## src/rtl/down_counter_timer.sv

```systemverilog
// Loadable down-counting timer with one-shot / auto-reload modes,
// a registered terminal-count pulse and a sticky done/ack handshake.
module down_counter_timer #(
  parameter int WIDTH = 4
) (
  input  logic             clk,
  input  logic             reset,
  input  logic             load,
  input  logic [WIDTH-1:0] load_data,
  input  logic             start,
  input  logic             auto_reload,
  input  logic             pause,
  input  logic             ack,
  output logic [WIDTH-1:0] count,
  output logic             busy,
  output logic             done,
  output logic             tc
);

  typedef enum logic [1:0] {
    IDLE = 2'd0,
    RUN  = 2'd1,
    DONE = 2'd2
  } state_t;

  localparam logic [WIDTH-1:0] ZERO = '0;
  localparam logic [WIDTH-1:0] ONE  = {{(WIDTH-1){1'b0}}, 1'b1};

  state_t           state;
  logic [WIDTH-1:0] reload_reg;
  logic             at_zero;
  logic             at_one;

  assign at_zero = (count == ZERO);
  assign at_one  = (count == ONE);

  // busy/done decode the state directly so they track it with no lag
  assign busy = (state == RUN);
  assign done = (state == DONE);

  always_ff @(posedge clk or posedge reset) begin
    if (reset) begin
      state      <= IDLE;
      count      <= ZERO;
      reload_reg <= ZERO;
      tc         <= 1'b0;
    end else begin
      tc <= 1'b0;
      if (load) begin
        count      <= load_data;
        reload_reg <= load_data;
      end else begin
        unique case (state)
          IDLE: begin
            if (start) begin
              if (at_zero) begin
                state <= DONE;
                tc    <= 1'b1;
              end else begin
                state <= RUN;
              end
            end
          end
          RUN: begin
            if (!pause) begin
              // a zero count here can only come from a load while running
              if (at_zero) begin
                state <= DONE;
                tc    <= 1'b1;
              end else if (at_one) begin
                tc <= 1'b1;
                if (auto_reload) begin
                  count <= reload_reg;
                end else begin
                  count <= ZERO;
                  state <= DONE;
                end
              end else begin
                count <= count - ONE;
              end
            end
          end
          DONE: begin
            if (ack) state <= IDLE;
          end
          default: state <= IDLE;
        endcase
      end
    end
  end

endmodule

```

## config.mk

```make
export PLATFORM = ihp-sg13g2
export DESIGN_NAME = down_counter_timer
export DESIGN_NICKNAME = d
export VERILOG_FILES = /design/src/rtl/down_counter_timer.sv
export SDC_FILE = /design/constraint.sdc
export NUM_CORES = 1
export LEC_CHECK = 0
export BUFFER_PORTS_ARGS = -buffer_cell sg13g2_buf_2
export CORE_AREA = 20 20 83 86
export DETAILED_ROUTE_END_ITERATION = 7
export DIE_AREA = 0 0 103 106
export HOLD_SLACK_MARGIN = 0.15
export SLEW_MARGIN = 20
export SYNTH_ARGS = -nofsm -noshare
export SYNTH_HDL_FRONTEND = slang
export SYNTH_SLANG_ARGS = --single-unit
```

## constraint.sdc

```tcl
create_clock -name clk -period 1 [get_ports clk]
set_clock_uncertainty 0.05 [all_clocks]
set_input_delay 0.1 -clock clk [delete_from_list [all_inputs] [get_ports clk]]
set_output_delay 0.1 -clock clk [all_outputs]
set_load 0.05 [all_outputs]
```

## ihp-sg13g2_excerpts/config.mk

```make
# Excerpt of ihp-sg13g2/config.mk
# A value set with ?= is a default, which the design's own settings replace.
export DONT_USE_CELLS += \
sg13g2_lgcp_1 \
sg13g2_sighold \
sg13g2_slgcp_1 \
sg13g2_dfrbp_2
export IO_PLACER_V ?= Metal2
export IO_PLACER_H ?= Metal3
export CORE_MARGIN ?= 17.5
export PLACE_DENSITY ?= 0.65
export MIN_ROUTING_LAYER    ?= Metal2
export MAX_ROUTING_LAYER    ?= Metal5
```

## ihp-sg13g2_excerpts/tech.lef

```lef
# Excerpt of ihp-sg13g2/lef/sg13g2_tech.lef
LAYER Metal2
  TYPE ROUTING ;
  DIRECTION VERTICAL ;
  PITCH 0.48 ;
  WIDTH 0.20 ;
END Metal2
LAYER Metal3
  TYPE ROUTING ;
  DIRECTION HORIZONTAL ;
  PITCH 0.42 ;
  WIDTH 0.20 ;
END Metal3
LAYER Metal4
  TYPE ROUTING ;
  DIRECTION VERTICAL ;
  PITCH 0.48 ;
  WIDTH 0.20 ;
END Metal4
LAYER Metal5
  TYPE ROUTING ;
  DIRECTION HORIZONTAL ;
  PITCH 0.42 ;
  WIDTH 0.20 ;
END Metal5
# Excerpt of ihp-sg13g2/lef/sg13g2_stdcell.lef
SITE CoreSite
  CLASS CORE ;
  SIZE 0.48 BY 3.78 ;
END CoreSite
```

## ihp-sg13g2_excerpts/setRC.tcl

```tcl
# Excerpt of ihp-sg13g2/setRC.tcl
# kohm/um and pF/um, for estimates until the routed wires are extracted.
set_layer_rc -layer Metal2 -resistance 2.53519E-03 -capacitance 1.69121E-04
set_layer_rc -layer Metal3 -resistance 1.54329E-03 -capacitance 1.82832E-04
set_layer_rc -layer Metal4 -resistance 6.31424E-04 -capacitance 1.66454E-04
set_layer_rc -layer Metal5 -resistance 6.84051E-04 -capacitance 8.57431E-05
set_wire_rc -signal -resistance 2.07259E-03 -capacitance 1.73072E-04
set_wire_rc -clock -resistance 2.48603E-03 -capacitance 1.44812E-04
```

## ihp-sg13g2_excerpts/cells.lib

```liberty
/* An excerpt, not the whole library; the values are those that the flow read. Cells: for some kinds
   of gate, the type with the most instances after synthesis of run 1. Some cells of the worst setup
   path after synthesis of run 1 are included. Some of that path's arcs have their delay table, with
   only the index points near the path's slews and loads. Of an arc's conditions, only those that
   set its delay on the path are kept. The other tables are samples, cut to their first index
   points. Everything else is left out. */
/* ihp-sg13g2/lib/sg13g2_stdcell_typ_1p20V_25C.lib */
library (sg13g2_stdcell_typ_1p20V_25C) {
  delay_model : table_lookup;
  capacitive_load_unit (1,pf);
  leakage_power_unit : "1pW";
  time_unit : "1ns";
  voltage_unit : "1V";
  input_threshold_pct_fall : 50;
  input_threshold_pct_rise : 50;
  nom_temperature : 25;
  nom_voltage : 1.2;
  output_threshold_pct_fall : 50;
  output_threshold_pct_rise : 50;
  slew_lower_threshold_pct_fall : 20;
  slew_lower_threshold_pct_rise : 20;
  slew_upper_threshold_pct_fall : 80;
  slew_upper_threshold_pct_rise : 80;
  operating_conditions (sg13g2_stdcell_typ_1p20V_25C) {
    process : 1;
    temperature : 25;
    voltage : 1.2;
  }
  power_lut_template (POWER_7x7ds1) {
    variable_1 : input_transition_time;
    variable_2 : total_output_net_capacitance;
  }
  lu_table_template (TIMING_DELAY_7x7ds1) {
    variable_1 : input_net_transition;
    variable_2 : total_output_net_capacitance;
  }
  power_lut_template (passive_POWER_7x1ds1) {
    variable_1 : input_transition_time;
  }
  cell (sg13g2_a21oi_1) {
    area : 9.072;
    cell_leakage_power : 114.477;
    pin (Y) {
      direction : "output";
      function : "!((A1*A2)+B1)";
      max_capacitance : 0.3;
      timing () {
        related_pin : "A1";
        timing_sense : negative_unate;
        timing_type : combinational;
        cell_fall (TIMING_DELAY_7x7ds1) {
          index_1 ("0.0966, 0.174, 0.3294");
          index_2 ("0.001, 0.0234");
          values ( \
            "0.0686326, 0.176287", \
            "0.0868663, 0.213236", \
            "0.112125, 0.271752" \
          );
        }
      }
    }
    pin (A1) {
      direction : "input";
      capacitance : 0.00301392;
      rise_capacitance : 0.00298592;
      fall_capacitance : 0.00304192;
    }
    pin (A2) {
      direction : "input";
      capacitance : 0.00304949;
      rise_capacitance : 0.00309582;
      fall_capacitance : 0.00300316;
    }
    pin (B1) {
      direction : "input";
      capacitance : 0.00287829;
      rise_capacitance : 0.0029488;
      fall_capacitance : 0.00280779;
    }
  }
  cell (sg13g2_dfrbpq_1) {
    area : 48.9888;
    cell_leakage_power : 510.516;
    pin (Q) {
      direction : "output";
      function : "IQ";
      max_capacitance : 0.3;
      timing () {
        related_pin : "CLK";
        timing_sense : non_unate;
        timing_type : rising_edge;
        cell_fall (TIMING_DELAY_7x7ds1) {
          index_1 ("0.0186, 0.0966");
          index_2 ("0.039, 0.0648, 0.108, 0.18");
          values ( \
            "0.243731, 0.300859, 0.396453, 0.555453", \
            "0.281603, 0.338701, 0.434144, 0.593605" \
          );
        }
      }
    }
    pin (CLK) {
      direction : "input";
      capacitance : 0.00276968;
      rise_capacitance : 0.00296935;
      fall_capacitance : 0.00253673;
      internal_power () {
        rise_power (passive_POWER_7x1ds1) {
          index_1 ("0.0186, 0.0966, 0.174");
          values ( \
            "0.0110468, 0.0106605, 0.0106869" \
          );
        }
      }
    }
    pin (D) {
      direction : "input";
      capacitance : 0.00141962;
      rise_capacitance : 0.00140953;
      fall_capacitance : 0.00142972;
    }
    pin (RESET_B) {
      direction : "input";
      capacitance : 0.00508666;
      rise_capacitance : 0.00509659;
      fall_capacitance : 0.00507838;
    }
    ff (IQ,IQN) {
      clear : "RESET_B'";
      clocked_on : "CLK";
      next_state : "D";
    }
  }
  cell (sg13g2_inv_1) {
    area : 5.4432;
    cell_leakage_power : 63.0032;
    pin (Y) {
      direction : "output";
      function : "!(A)";
      max_capacitance : 0.3;
    }
    pin (A) {
      direction : "input";
      capacitance : 0.00286745;
      rise_capacitance : 0.0029192;
      fall_capacitance : 0.00281571;
    }
  }
  cell (sg13g2_mux2_1) {
    area : 18.144;
    cell_leakage_power : 246.339;
    pin (X) {
      direction : "output";
      function : "(!S*A0)+(S*A1)";
      max_capacitance : 0.3;
      timing () {
        related_pin : "S";
        timing_sense : negative_unate;
        timing_type : combinational;
        when : "(A0 * !A1)";
        cell_fall (TIMING_DELAY_7x7ds1) {
          index_1 ("0.0966, 0.174");
          index_2 ("0.001, 0.0234");
          values ( \
            "0.171992, 0.237997", \
            "0.193266, 0.259153" \
          );
        }
      }
    }
    pin (A0) {
      direction : "input";
      capacitance : 0.00278055;
      rise_capacitance : 0.00282301;
      fall_capacitance : 0.00273808;
    }
    pin (A1) {
      direction : "input";
      capacitance : 0.00288461;
      rise_capacitance : 0.0029269;
      fall_capacitance : 0.00284232;
    }
    pin (S) {
      direction : "input";
      capacitance : 0.00505031;
      rise_capacitance : 0.00509659;
      fall_capacitance : 0.00500403;
    }
  }
  cell (sg13g2_nor3_1) {
    area : 9.072;
    cell_leakage_power : 95.0841;
    pin (Y) {
      direction : "output";
      function : "!(A+B+C)";
      max_capacitance : 0.3;
      timing () {
        related_pin : "B";
        timing_sense : negative_unate;
        timing_type : combinational;
        cell_rise (TIMING_DELAY_7x7ds1) {
          index_1 ("0.174, 0.3294");
          index_2 ("0.001, 0.0234");
          values ( \
            "0.112423, 0.325133", \
            "0.133441, 0.375226" \
          );
        }
      }
      timing () {
        related_pin : "C";
        timing_sense : negative_unate;
        timing_type : combinational;
        cell_rise (TIMING_DELAY_7x7ds1) {
          index_1 ("0.0186, 0.0966, 0.174");
          index_2 ("0.001, 0.0234");
          values ( \
            "0.05497, 0.255903", \
            "0.079928, 0.28532", \
            "0.0963977, 0.315647" \
          );
        }
      }
      internal_power () {
        related_pin : "C";
        rise_power (POWER_7x7ds1) {
          index_1 ("0.0186, 0.0966, 0.174");
          index_2 ("0.001, 0.0234, 0.039");
          values ( \
            "0.00333837, 0.00370559, 0.00369836", \
            "0.00318666, 0.00346449, 0.00348144", \
            "0.00331901, 0.00340182, 0.00341942" \
          );
        }
      }
    }
    pin (A) {
      direction : "input";
      capacitance : 0.00301098;
      rise_capacitance : 0.00297013;
      fall_capacitance : 0.00305182;
    }
    pin (B) {
      direction : "input";
      capacitance : 0.00302226;
      rise_capacitance : 0.00301265;
      fall_capacitance : 0.00303188;
    }
    pin (C) {
      direction : "input";
      capacitance : 0.00289876;
      rise_capacitance : 0.00297618;
      fall_capacitance : 0.00282134;
    }
  }
}
```

# [Yosys cells after proc, flatten, opt, wreduce, memory -nomap -nowiden]
# Cells that the tools add are included.
[totals] ff_bits=11 inputBits=11 output_inout_bits=7
[op_classes] addsub=1 n_eq_ne=10 muxes=21 bitwise_logic=1 reduce_logical=5
[ops] cell="4-bit 2-to-1 mux" count=6
[ops] cell="2-bit 2-to-1 mux" count=7
[ops] cell="2-bit inequality test, second input constant" count=5
[ops] cell="1-bit 2-to-1 mux" count=6
[ops] cell="2-bit case mux with 3 select lines" count=1
[ops] cell="6-bit AND reduction" count=1
[ops] cell="4-bit by 1-bit == test with 1-bit output, second input constant" count=1
[ops] cell="4-bit logical NOT" count=1
[ops] cell="4-bit by 1-bit subtractor with 4-bit output, second input constant" count=1
[ops] cell="3-bit by 1-bit inequality test with 1-bit output, second input constant" count=1
[ops] cell="3-bit by 2-bit inequality test with 1-bit output, second input constant" count=1
[ops] cell="3-bit AND reduction" count=1
[ops] cell="2-bit by 1-bit == test with 1-bit output, second input constant" count=1
[ops] cell="2-bit == test, second input constant" count=1
[ops] cell="2-bit logical NOT" count=1
[ops] cell="1-bit case mux with 2 select lines" count=1
[ops] cell="2-bit nonzero test" count=1
[ops] cell="1-bit inverter" count=1

# [Longest topological paths before layout]
# Gate-level depths: netlist of run 1.
[logic_depth] depth_word=6 depth_mapped=5

# [Worst setup path before layout of run 1]
# No wires, ideal clock.
[synth_path] path_kind="register -> register" startpoint="register count[2]" endpoint="register state[0]" setup_time_ns=0.122 arrival_time_ns=0.947 required_time_ns=0.828 setup_slack_ns=-0.119 stages_incl_launch_ff=5 path_buffers=0 synth_period_minus_slack_ns=1.119 cell_sequence="dfrbpq_1 nor3_1 a21oi_1 nor3_1 mux2_1"
[synth_via] elab_chain_cells=4 word_cells_on_any_way=10 cone_classes="3 x eq/ne; 5 x mux; 2 x reduce/logical"
[synth_rtl] element="start: declaration" line="14" text="output logic [WIDTH-1:0] count,"
[synth_rtl] element="start signal: assignment" line="50" text="count <= load_data;"
[synth_rtl] element="start signal: assignment" line="73" text="count <= reload_reg;"
[synth_rtl] element="start signal: assignment" line="79" text="count <= count - ONE;"
[synth_rtl] element="4-bit logical NOT" line="34" text="assign at_zero = (count == ZERO);"
[synth_rtl] element="2-bit 2-to-1 mux (on tied branches)" line="67, 56"
[synth_rtl] element="2-bit 2-to-1 mux (on tied branches)" line="65, 55"
[synth_rtl] element="2-bit case mux with 3 select lines" line="53" text="unique case (state)"
[synth_rtl] element="end signal: assignment" line="57" text="state <= DONE;"
[synth_rtl] element="end signal: assignment" line="60" text="state <= RUN;"
[synth_rtl] element="end signal: assignment" line="68" text="state <= DONE;"
[synth_rtl] element="end: declaration" line="29" text="state_t state;"
# Parallel ways exist; a longest one is shown, timed or not. The select of a mux whose other input is x is not followed.
# A chain may end at the register's enable or synchronous reset.

# [Worst setup path in the final report of run 1]
[layout_path] startpoint="register count[3]" endpoint="register count[3]"
[layout_via] elab_chain_cells=6 word_cells_on_any_way=10 cone_classes="1 x add/sub; 2 x eq/ne; 5 x mux; 2 x reduce/logical"
[layout_rtl] element="4-bit by 1-bit subtractor with 4-bit output / 4-bit by 1-bit == test with 1-bit output (equally long branches)" line="79, 35"
[layout_rtl] element="4-bit 2-to-1 mux" line="70" text="end else if (at_one) begin"
[layout_rtl] element="4-bit 2-to-1 mux" line="67" text="if (at_zero) begin"
[layout_rtl] element="4-bit 2-to-1 mux" line="65" text="if (!pause) begin"
[layout_rtl] element="4-bit 2-to-1 mux" line="53"
[layout_rtl] element="4-bit 2-to-1 mux" line="49" text="if (load) begin"
# Parallel ways exist; a longest one is shown, timed or not. The select of a mux whose other input is x is not followed.

# [Cells and area after synthesis of run 1, for the excerpt's cell types]
[synth_cells_by_type] cell_type="dfrbpq_1" count=11 total_area_um2=538.9
[synth_cells_by_type] cell_type="nor3_1" count=10 total_area_um2=90.7
[synth_cells_by_type] cell_type="inv_1" count=9 total_area_um2=49.0
[synth_cells_by_type] cell_type="mux2_1" count=5 total_area_um2=90.7
[synth_cells_by_type] cell_type="a21oi_1" count=5 total_area_um2=45.4
[synth_cells_by_type] cell_type="types not in the excerpt (18)" count=38 total_area_um2=388.2
[synth_cells_by_type] cell_type="all cells" count=78 total_area_um2=1202.9

# [Slew, load and delay along the worst setup path after synthesis of run 1]
# No wires, ideal clock.
[synth_launch] path_kind="register -> register" launch_clk_at_ns=0.0000
[synth_arcs] cell_type="dfrbpq_1" arc="CLK to Q" edge_in_out="rise to fall" input_transition_ns=0.0000 load_cap_pF=0.0732 arc_delay_ns=0.3104
[synth_arcs] cell_type="nor3_1" arc="B to Y" edge_in_out="fall to rise" input_transition_ns=0.2271 load_cap_pF=0.0085 arc_delay_ns=0.1945
[synth_arcs] cell_type="a21oi_1" arc="A1 to Y" edge_in_out="rise to fall" input_transition_ns=0.1708 load_cap_pF=0.0028 arc_delay_ns=0.0963
[synth_arcs] cell_type="nor3_1" arc="C to Y" edge_in_out="fall to rise" input_transition_ns=0.0637 load_cap_pF=0.0102 arc_delay_ns=0.1529
[synth_arcs] cell_type="mux2_1" arc="S to X" edge_in_out="rise to fall" input_transition_ns=0.1686 load_cap_pF=0.0014 arc_delay_ns=0.1930
[synth_capture] arrival_time_ns=0.9472 required_time_ns=0.8279 setup_slack_ns=-0.1193

==> flow_summary.json, run 1 <==
{
  "floorplan.die.width_um": 103,
  "detailed_place_hpwl_um": 2050,
  "clk_latency_ns": 0.17,
  "drt_first_pass_iters": 4,
  "post-layout-total-power_mw": 1.53,
  "arrival_ns": 0.92,
  "critical_path.cell_chain": "or4_1 > a21o_1 > and2_1 > a221oi_1",
  "cts.htree.levels": 1,
  "startpoint": "count[3]",
  "detailroute.via_count": 656,
  "syn_nets": 89,
  "netlist_area_mm2": 0.00120,
  "end_kind": "register",
  "max-cap-violations": 0,
  "routed_wirelength_um": 2510,
  "drt-metal2-wl_um": 1340,
  "pins_over_their_fanout_limit": 0,
  "cell_type_group_with_the_largest_total_delay_on_the_critical_path": "simple AND/OR/NAND/NOR gates",
  "post_route_cells_drive_above_1_share_pct": 27.0,
  "r2r_setup_slack_ns": 0.06,
  "cts_inserted_buffers": 3,
  "die_height_um": 106,
  "postLayoutSetupSlackWorst_ns": 0.0623,
  "antennaDiodeCount": 0,
  "endpoint": "count[3]",
  "synth.cells.most_frequent": "sg13g2_dfrbpq_1 (11), sg13g2_nor3_1 (10), sg13g2_inv_1 (9), sg13g2_nor2_1 (7)",
  "total_routing_resource_utilization_after_global_routing_pct": 3.40,
  "synthDominantCellAreaShare_pct": 44.8,
  "tritoncts": "built",
  "detailedRoute.firstIterationViolations": 49,
  "grt_pass1_wl_um": 4020,
  "flow.area_growth_from_synthesis_pct": 32.3,
  "dieArea_mm2": 0.0109,
  "number_of_nets_with_antenna_violations_after_routing": 0,
  "numPortBuffers": 17,
  "synth-seq-cells": 11,
  "floorplan.core_area_mm2": 0.00377,
  "outcome": "finished, final reports clean",
  "worst-path-max-fanout": 4,
  "placement.setup.worst_slack_ns": 0.0568,
  "drc_errors": 0,
  "leakage_nw": 140,
  "yosys_warnings": 1,
  "worst_slew_margin_rel_pct": 92.2,
  "first_global_vias": 686,
  "pwr_density_cell_mw_per_mm2": 963,
  "fmaxAchievable_mhz": 1070,
  "worst_hold_startpoint": "load",
  "min_period_over_period_pct": 93.8,
  "gpl.final_weighted_congestion": 0.552,
  "post-route-min-period_ns": 0.938,
  "timing.hold.ws_ns": 0.177,
  "wl_metal4_um": 28,
  "grt_max_degree": 9,
  "yosysSeqAreaShare_pct": 44.8,
  "initial_utilization_pct": 31.9,
  "worst-setup-path-type": "reg2reg",
  "synthMostInstantiatedCell": "sg13g2_dfrbpq_1",
  "ctsRootBufferMaster": "sg13g2_buf_2",
  "n_tap_cell": 0,
  "slew_violations": 0,
  "worstPathRequired_ns": 0.99,
  "reg_to_reg_endpoint": "count[3]",
  "synth_flop_cell": "sg13g2_dfrbpq_1",
  "cts_buffer_depth": 2,
  "number_of_antenna_violations_at_the_first_check_in_global_routing": 0,
  "synthesis.instances": 78,
  "setup_viol_count_final": 0,
  "regToRegStartpoint": "count[3]",
  "cp_num_cells": 4,
  "fin_cells": 115,
  "path_buf_inv": 0,
  "synth.area.top_cells": "sg13g2_dfrbpq_1 (45%), sg13g2_mux2_1 (7.5%), sg13g2_nor3_1 (7.5%), sg13g2_a221oi_1 (4.8%), sg13g2_nor2_1 (4.2%)",
  "tritoncts_num_sinks": 11,
  "worst_pin_slew_ns": 0.196,
  "wl_per_cell_um": 21.8,
  "detail_route.vias_per_cell": 5.70,
  "synthDominantAreaCellType": "sg13g2_dfrbpq_1",
  "synth_cell_type_count": 23,
  "fp-row-count": 16,
  "grt_remaining_overflow": 0,
  "cp_slowest_cell": "sg13g2_or4_1",
  "clkSlewWorstSetupHoldPaths_ns": 0.07,
  "setup.worst_path.start_class": "register",
  "num-nets-final": 127,
  "worst_case_reg_to_reg_path_depth": 4,
  "finalCoreUtilization_pct": 42.2,
  "wl_metal3_um": 1140,
  "syn-mean-instance-area_um2": 15.4,
  "placed_cells": 105,
  "finalHoldViolations": 0,
  "io_pins": 18,
  "power.ir.vdd_worst_mv": 4.89,
  "max_stage_delay_on_crit_path_ns": 0.22,
  "hp-class": "in2reg"
}
-- timing repair --
item / CTS / global route
setup buffers: 1 / 0
setup endpoints to repair: 1 / 4
gates resized for setup: 0 / 3
hold buffers: 5 / 0
endpoints found under the hold margin: 9 / 0
pin swaps: 0 / 1
-- report_power, final --
| group | total [mW] | internal, mW | switching, mW |
|---|---|---|---|
| registers | 0.769 | 0.713 | 0.0559 |
| logic | 0.609 | 0.266 | 0.343 |
| clock network | 0.155 | 0.0630 | 0.0923 |
-- routing by layer --
layer	part of all wire [%]	up-vias	GRT usage [%]
Metal5	0	-	0
Metal4	1.1	0	0
Metal3	45	6	5.53
Metal2	54	287	8.51
Metal1	-	363	-
-- cell type report --
cell class	instances	area, um^2
clock buffers	3	27.2
inverters	9	49.0
repair buffers	36	363
fillers	255	2180
multi-input cells	55	599
clock inverters	1	5.44
flip-flops and latches	11	548
-- layout by cell type, fill, tap and decap left out, drive strengths merged --
| cell | count |
|---|---|
| nor3 | 10 |
| nand3b | 1 |
| dfrbpq | 11 |
| or2 | 1 |
| nand2b | 2 |
| a221oi | 4 |
| and3 | 1 |
| or4 | 1 |
| nor4 | 2 |
| o21ai | 4 |
| inv | 10 |
| a21o | 2 |
| nor2 | 7 |
| buf | 34 |
| nand3 | 1 |
| mux2 | 5 |
| dlygate4sd3 | 5 |
| a21oi | 5 |
| and2 | 1 |
| nor2b | 3 |
| a22oi | 2 |
| nand2 | 3 |
-- tightest hold or removal path: cells and delay by family --
kind            cells  cell delay [ns]
compound gates      1             0.09
buf+inv             2             0.17
-- metrics by stage --
step                      cell area (um^2)  setup TNS (ns)
after floorplan                       1230               0
after global placement                1460               0
after detailed placement              1460               0
after CTS                             1580               0
after global routing                  1590        -0.00277
final                                 1590               0
-- logic make-up after synthesis --
| kind of cell | count (synthesis) | share of synthesized area, % |
|---|---|---|
| buffers and inverters | 12 | 7.39 |
| and+or+nand+nor | 33 | 24.7 |
| AOI/OAI and AO/OA | 17 | 15.5 |
| DFF | 11 | 44.8 |
| muxes | 5 | 7.54 |
-- worst min-delay path by stage --
stage / slack (ns) / cells after the start / endpoint
after detailed placement: 0.24 / 3 / count[2]
after global routing: 0.18 / 3 / reload_reg[3]
after floorplan: 0.16 / 2 / count[2]
final: 0.18 / 3 / reload_reg[3]
after CTS: 0.18 / 3 / reload_reg[3]
after global placement: 0.23 / 3 / count[2]
(Power assumes the default switching activity.)
==> run 2, diff against run 1 <==
RECOVER_POWER = 100   (was unset)
==> flow_summary.json, run 2 (same netlist as run 1, synthesis figures left out) <==
{
  "leakage_nw": 140,
  "grt_max_degree": 9,
  "internal_power_mw": 1.03,
  "post-layout-total-power_mw": 1.52,
  "end_kind": "register",
  "post-route-min-period_ns": 0.940,
  "tritoncts_num_sinks": 11,
  "clk_latency_ns": 0.17,
  "worst_pin_slew_ns": 0.223,
  "critical_path.cell_chain": "or4_1 > a21o_1 > and2_1 > a221oi_1",
  "grt_pass1_wl_um": 4020,
  "fmaxAchievable_mhz": 1060,
  "worst-path-max-fanout": 4,
  "detail_route.vias_per_cell": 5.67,
  "detailedRoute.firstIterationViolations": 47,
  "arrival_ns": 0.93,
  "regToRegStartpoint": "count[3]",
  "floorplan.die.width_um": 103,
  "min_period_over_period_pct": 94.0,
  "worst_hold_startpoint": "pause",
  "slew_violations": 0,
  "die_height_um": 106,
  "r2r_setup_slack_ns": 0.06,
  "fill_cells": 263,
  "commonest_non_fill_non_tap_cell_in_the_layout": "sg13g2_buf_1",
  "numPortBuffers": 17,
  "path_buf_inv": 0,
  "wl_metal3_um": 1140,
  "power.switching_fraction_pct": 32.2,
  "number_of_antenna_violations_at_the_first_check_in_global_routing": 0,
  "outcome": "finished, final reports clean",
  "clkSlewWorstSetupHoldPaths_ns": 0.07,
  "setup.worst_path.start_class": "register",
  "power.ir.vdd_worst_mv": 3.39,
  "worst_slew_margin_rel_pct": 91.1,
  "detailed_place_hpwl_um": 2050,
  "power.switching_uw": 489,
  "number_of_nets_with_antenna_violations_after_routing": 0,
  "first_global_vias": 686,
  "drt_first_pass_iters": 4,
  "fp-row-count": 16,
  "io_pins": 18,
  "ctsRootBufferMaster": "sg13g2_buf_2",
  "final.setup.tns_ns": 0,
  "worst-setup-path-type": "reg2reg",
  "detailroute.via_count": 652,
  "holdPathStages": 4,
  "tritoncts": "built",
  "cts.htree.levels": 1,
  "p_seq_share_pct": 50.7,
  "max_stage_delay_on_crit_path_ns": 0.22,
  "worst_case_reg_to_reg_path_depth": 4,
  "grt_remaining_overflow": 0,
  "reg_to_reg_endpoint": "count[3]",
  "cts_inserted_buffers": 3,
  "drc_errors": 0,
  "startpoint": "count[3]",
  "finalHoldViolations": 0,
  "cell_type_group_with_the_largest_total_delay_on_the_critical_path": "simple AND/OR/NAND/NOR gates",
  "dieArea_mm2": 0.0109,
  "floorplan.core_area_mm2": 0.00377,
  "flow.area_growth_from_synthesis_pct": 29.7,
  "antennaDiodeCount": 0,
  "pwr_density_cell_mw_per_mm2": 972,
  "wl_metal4_um": 18,
  "pins_over_their_fanout_limit": 0,
  "gpl.final_weighted_congestion": 0.552,
  "post_route_cells_drive_above_1_share_pct": 19.1,
  "cts_buffer_depth": 2,
  "min_to": "tc",
  "num-nets-final": 127,
  "initial_utilization_pct": 31.9,
  "power.combinational.fraction_pct": 39.2,
  "clock_power_share_pct": 10.2,
  "wl_per_cell_um": 21.8,
  "routed_wirelength_um": 2510,
  "cp_slowest_cell": "sg13g2_or4_1",
  "max-cap-violations": 0,
  "final_cell_mix": "sg13g2_buf_1 (20), sg13g2_buf_2 (13), sg13g2_inv_1 (10)",
  "hp-class": "in2reg",
  "fin_cells": 115,
  "placed_cells": 105,
  "n_tap_cell": 0,
  "setup_viol_count_final": 0,
  "worstPathRequired_ns": 0.99,
  "total_routing_resource_utilization_after_global_routing_pct": 3.40,
  "drt-metal2-wl_um": 1350
}
-- run 2: stage by stage --
stage	hold WS [ns]	instance area, um^2	setup slack [ns]	util [%]
3_5_place_dp	0.239	1460	0.0568	38.6
3_3_place_gp	0.235	1460	0.0695	38.6
5_1_grt	0.190	1560	-0.00277	41.3
4_1_cts	0.176	1580	0.00709	41.8
2_1_floorplan	0.156	1230	0.00107	-
6_report	0.183	1560	0.0605	41.3
-- run 2: final cells by class --
cell class              instances  area (um^2)  share of cell area [%]
repair buffers                 36          332                    21.3
inverters                       9         49.0                    3.14
multi-input cells              55          599                    38.4
clock buffers                   3         27.2                    1.74
flip-flops and latches         11          548                    35.1
clock inverters                 1         5.44                   0.349
-- run 2: worst max path at each step --
stage                           to  slack [ns]  cells past startpoint
after floorplan           count[3]       0.001                      4
after global placement    count[1]        0.07                      7
after detailed placement  count[0]        0.06                      5
after CTS                     busy       0.007                      4
after global routing          busy      -0.003                      4
final                     count[3]        0.06                      4
-- run 2: power groups by stage --
stage,logic [mW],clock network [mW],registers (mW)
after floorplan,0.320,0,0.843
after global placement,0.567,0,0.772
after detailed placement,0.572,0,0.775
after CTS,0.595,0.162,0.765
after global routing,0.641,0.182,0.778
final,0.594,0.154,0.769
-- run 2: timing repair --
item	4_1_cts	5_1_grt
hold buffers	5	0
gates resized for setup	0	3
pin swaps	0	1
endpoints found under the hold margin	9	0
setup endpoints to repair	1	4
setup buffers	1	0
-- run 2: layer usage --
layer	part of all wire, %	vias to the layer above	track usage (%)
Metal5	0	-	0
Metal3	45	4	5.53
Metal4	0.72	0	0
Metal2	54	287	8.51
Metal1	-	361	-
-- run 2: tightest hold or removal path: cells and delay by family --
| kind | cells | cell delay [ns] |
|---|---|---|
| and+or+nand+nor | 1 | 0.04 |
| buffers and inverters | 2 | 0.14 |
| AOI/OAI and AO/OA | 1 | 0.08 |
==> run 3, diff against run 2 <==
CELL_PAD_IN_SITES_DETAIL_PLACEMENT = 1   (was unset)
CELL_PAD_IN_SITES_GLOBAL_PLACEMENT = 1   (was unset)
PLACE_DENSITY_LB_ADDON = 0.1   (was unset)
==> flow_summary.json, run 3 (same netlist as run 1, synthesis figures left out) <==
{
  "floorplan.die.width_um": 103,
  "dieArea_mm2": 0.0109,
  "post-route-min-period_ns": 0.953,
  "routed_wirelength_um": 2900,
  "cts_buffer_depth": 2,
  "placement.setup.worst_slack_ns": 0.0325,
  "clkSlewWorstSetupHoldPaths_ns": 0.07,
  "endpoint": "count[3]",
  "worst-setup-path-type": "reg2reg",
  "drc_errors": 0,
  "number_of_nets_with_antenna_violations_after_routing": 0,
  "worst_slew_margin_rel_pct": 91.2,
  "total_routing_resource_utilization_after_global_routing_pct": 3.95,
  "rsz0062_at_grt": "yes",
  "worst-path-max-fanout": 5,
  "grt_pass1_wl_um": 4670,
  "die_height_um": 106,
  "fill_cells": 273,
  "outcome": "finished, final reports clean",
  "max-cap-violations": 0,
  "numPortBuffers": 17,
  "wl_metal4_um": 25,
  "tritoncts": "built",
  "worst_case_reg_to_reg_path_depth": 4,
  "startpoint": "count[3]",
  "post_route_cells_drive_above_1_share_pct": 26.8,
  "reg_to_reg_endpoint": "count[3]",
  "clk_latency_ns": 0.17,
  "detailed_place_hpwl_um": 2240,
  "fp-row-count": 16,
  "drt-metal2-wl_um": 1570,
  "pwr_density_cell_mw_per_mm2": 959,
  "end_kind": "register",
  "io_pins": 18,
  "min_period_over_period_pct": 95.3,
  "r2r_setup_slack_ns": 0.05,
  "num-nets-final": 135,
  "antennaDiodeCount": 0,
  "fmaxAchievable_mhz": 1050,
  "power.ir.vdd_worst_mv": 7.44,
  "initial_utilization_pct": 31.9,
  "gpl.final_weighted_congestion": 0.509,
  "arrival_ns": 0.94,
  "slew_violations": 0,
  "finalHoldViolations": 0,
  "postLayoutSetupSlackWorst_ns": 0.0469,
  "grt_max_degree": 9,
  "hp-class": "in2async",
  "floorplan.core_area_mm2": 0.00377,
  "worst_pin_slew_ns": 0.221,
  "detailedRoute.firstIterationViolations": 15,
  "n_tap_cell": 0,
  "ctsRootBufferMaster": "sg13g2_buf_2",
  "regToRegStartpoint": "count[3]",
  "setup.worst_path.start_class": "register",
  "cts_inserted_buffers": 3,
  "setup_viol_count_final": 0,
  "wl_per_cell_um": 23.5,
  "detail_route.vias_per_cell": 5.76,
  "wl_metal3_um": 1300,
  "detailroute.via_count": 708,
  "cts.htree.levels": 1,
  "tritoncts_num_sinks": 11,
  "drt_first_pass_iters": 4,
  "flow.area_growth_from_synthesis_pct": 38.9,
  "worstPathRequired_ns": 0.99,
  "final.setup.tns_ns": 0,
  "pins_over_their_fanout_limit": 0,
  "grt_remaining_overflow": 0,
  "leakage_nw": 129,
  "first_global_vias": 783,
  "final_cell_mix": "sg13g2_buf_2 (20), sg13g2_buf_1 (20), sg13g2_inv_1 (10)",
  "number_of_antenna_violations_at_the_first_check_in_global_routing": 0
}
-- run 3: cell types whose count changed in the layout (fill, tap and decap cells not counted), sizes merged --
cell | before | now
dlygate4sd3 | 5 | 6
buf | 34 | 41
-- run 3: final cells by class --
cell class              count  area, um^2  area share, %
multi-input cells          55         621           37.1
flip-flops and latches     11         548           32.8
repair buffers             44         421           25.2
inverters                   9        49.0           2.93
clock buffers               3        27.2           1.63
clock inverters             1        5.44          0.326
-- run 3: metal layers --
metal	share of wire, %	up-vias	GRT usage [%]
Metal1	-	376	-
Metal5	0	-	0
Metal4	0.86	0	0.0920
Metal3	45	8	6.25
Metal2	54	324	10.0
-- run 3: critical path, stage by stage (launching register included) --
cell and delay, ns:
sg13g2_dfrbpq_2 0.22, sg13g2_or4_1 0.22, sg13g2_a21o_1 0.12, sg13g2_and2_1 0.08, sg13g2_a221oi_1 0.12
-- run 3: worst min path at each step --
| stage | end | slack, ns | cells past startpoint |
|---|---|---|---|
| 4_1_cts | state[0] | 0.16 | 3 |
| 2_1_floorplan | count[2] | 0.16 | 2 |
| 3_5_place_dp | reload_reg[3] | 0.24 | 2 |
| 3_3_place_gp | reload_reg[3] | 0.23 | 2 |
| 5_1_grt | count[3] | 0.17 | 2 |
| 6_report | count[2] | 0.17 | 2 |
-- run 3: through the flow --
step / cells / utilization (%) / hold slack [ns] / cell area, um^2 / power [mW]
after floorplan: 78 / - / 0.156 / 1230 / 1.16
after detailed placement: 107 / 38.6 / 0.235 / 1460 / 1.36
after global placement: 107 / 38.6 / 0.234 / 1460 / 1.35
final: 123 / 44.3 / 0.166 / 1670 / 1.60
after CTS: 116 / 41.6 / 0.164 / 1570 / 1.53
after global routing: 123 / 44.3 / 0.170 / 1670 / 1.70
-- run 3: what timing repair did --
action / in CTS / in global routing
hold buffers: 5 / 1
endpoints found under the hold margin: 9 / 2
setup buffers: 0 / 6
setup endpoints to repair: 0 / 7
resized for setup: 0 / 13
-- run 3: power by group --
| group | internal, mW | switching (mW) |
|---|---|---|
| Sequential | 0.713 | 0.0603 |
| Combinational | 0.309 | 0.364 |
| Clock | 0.0630 | 0.0944 |
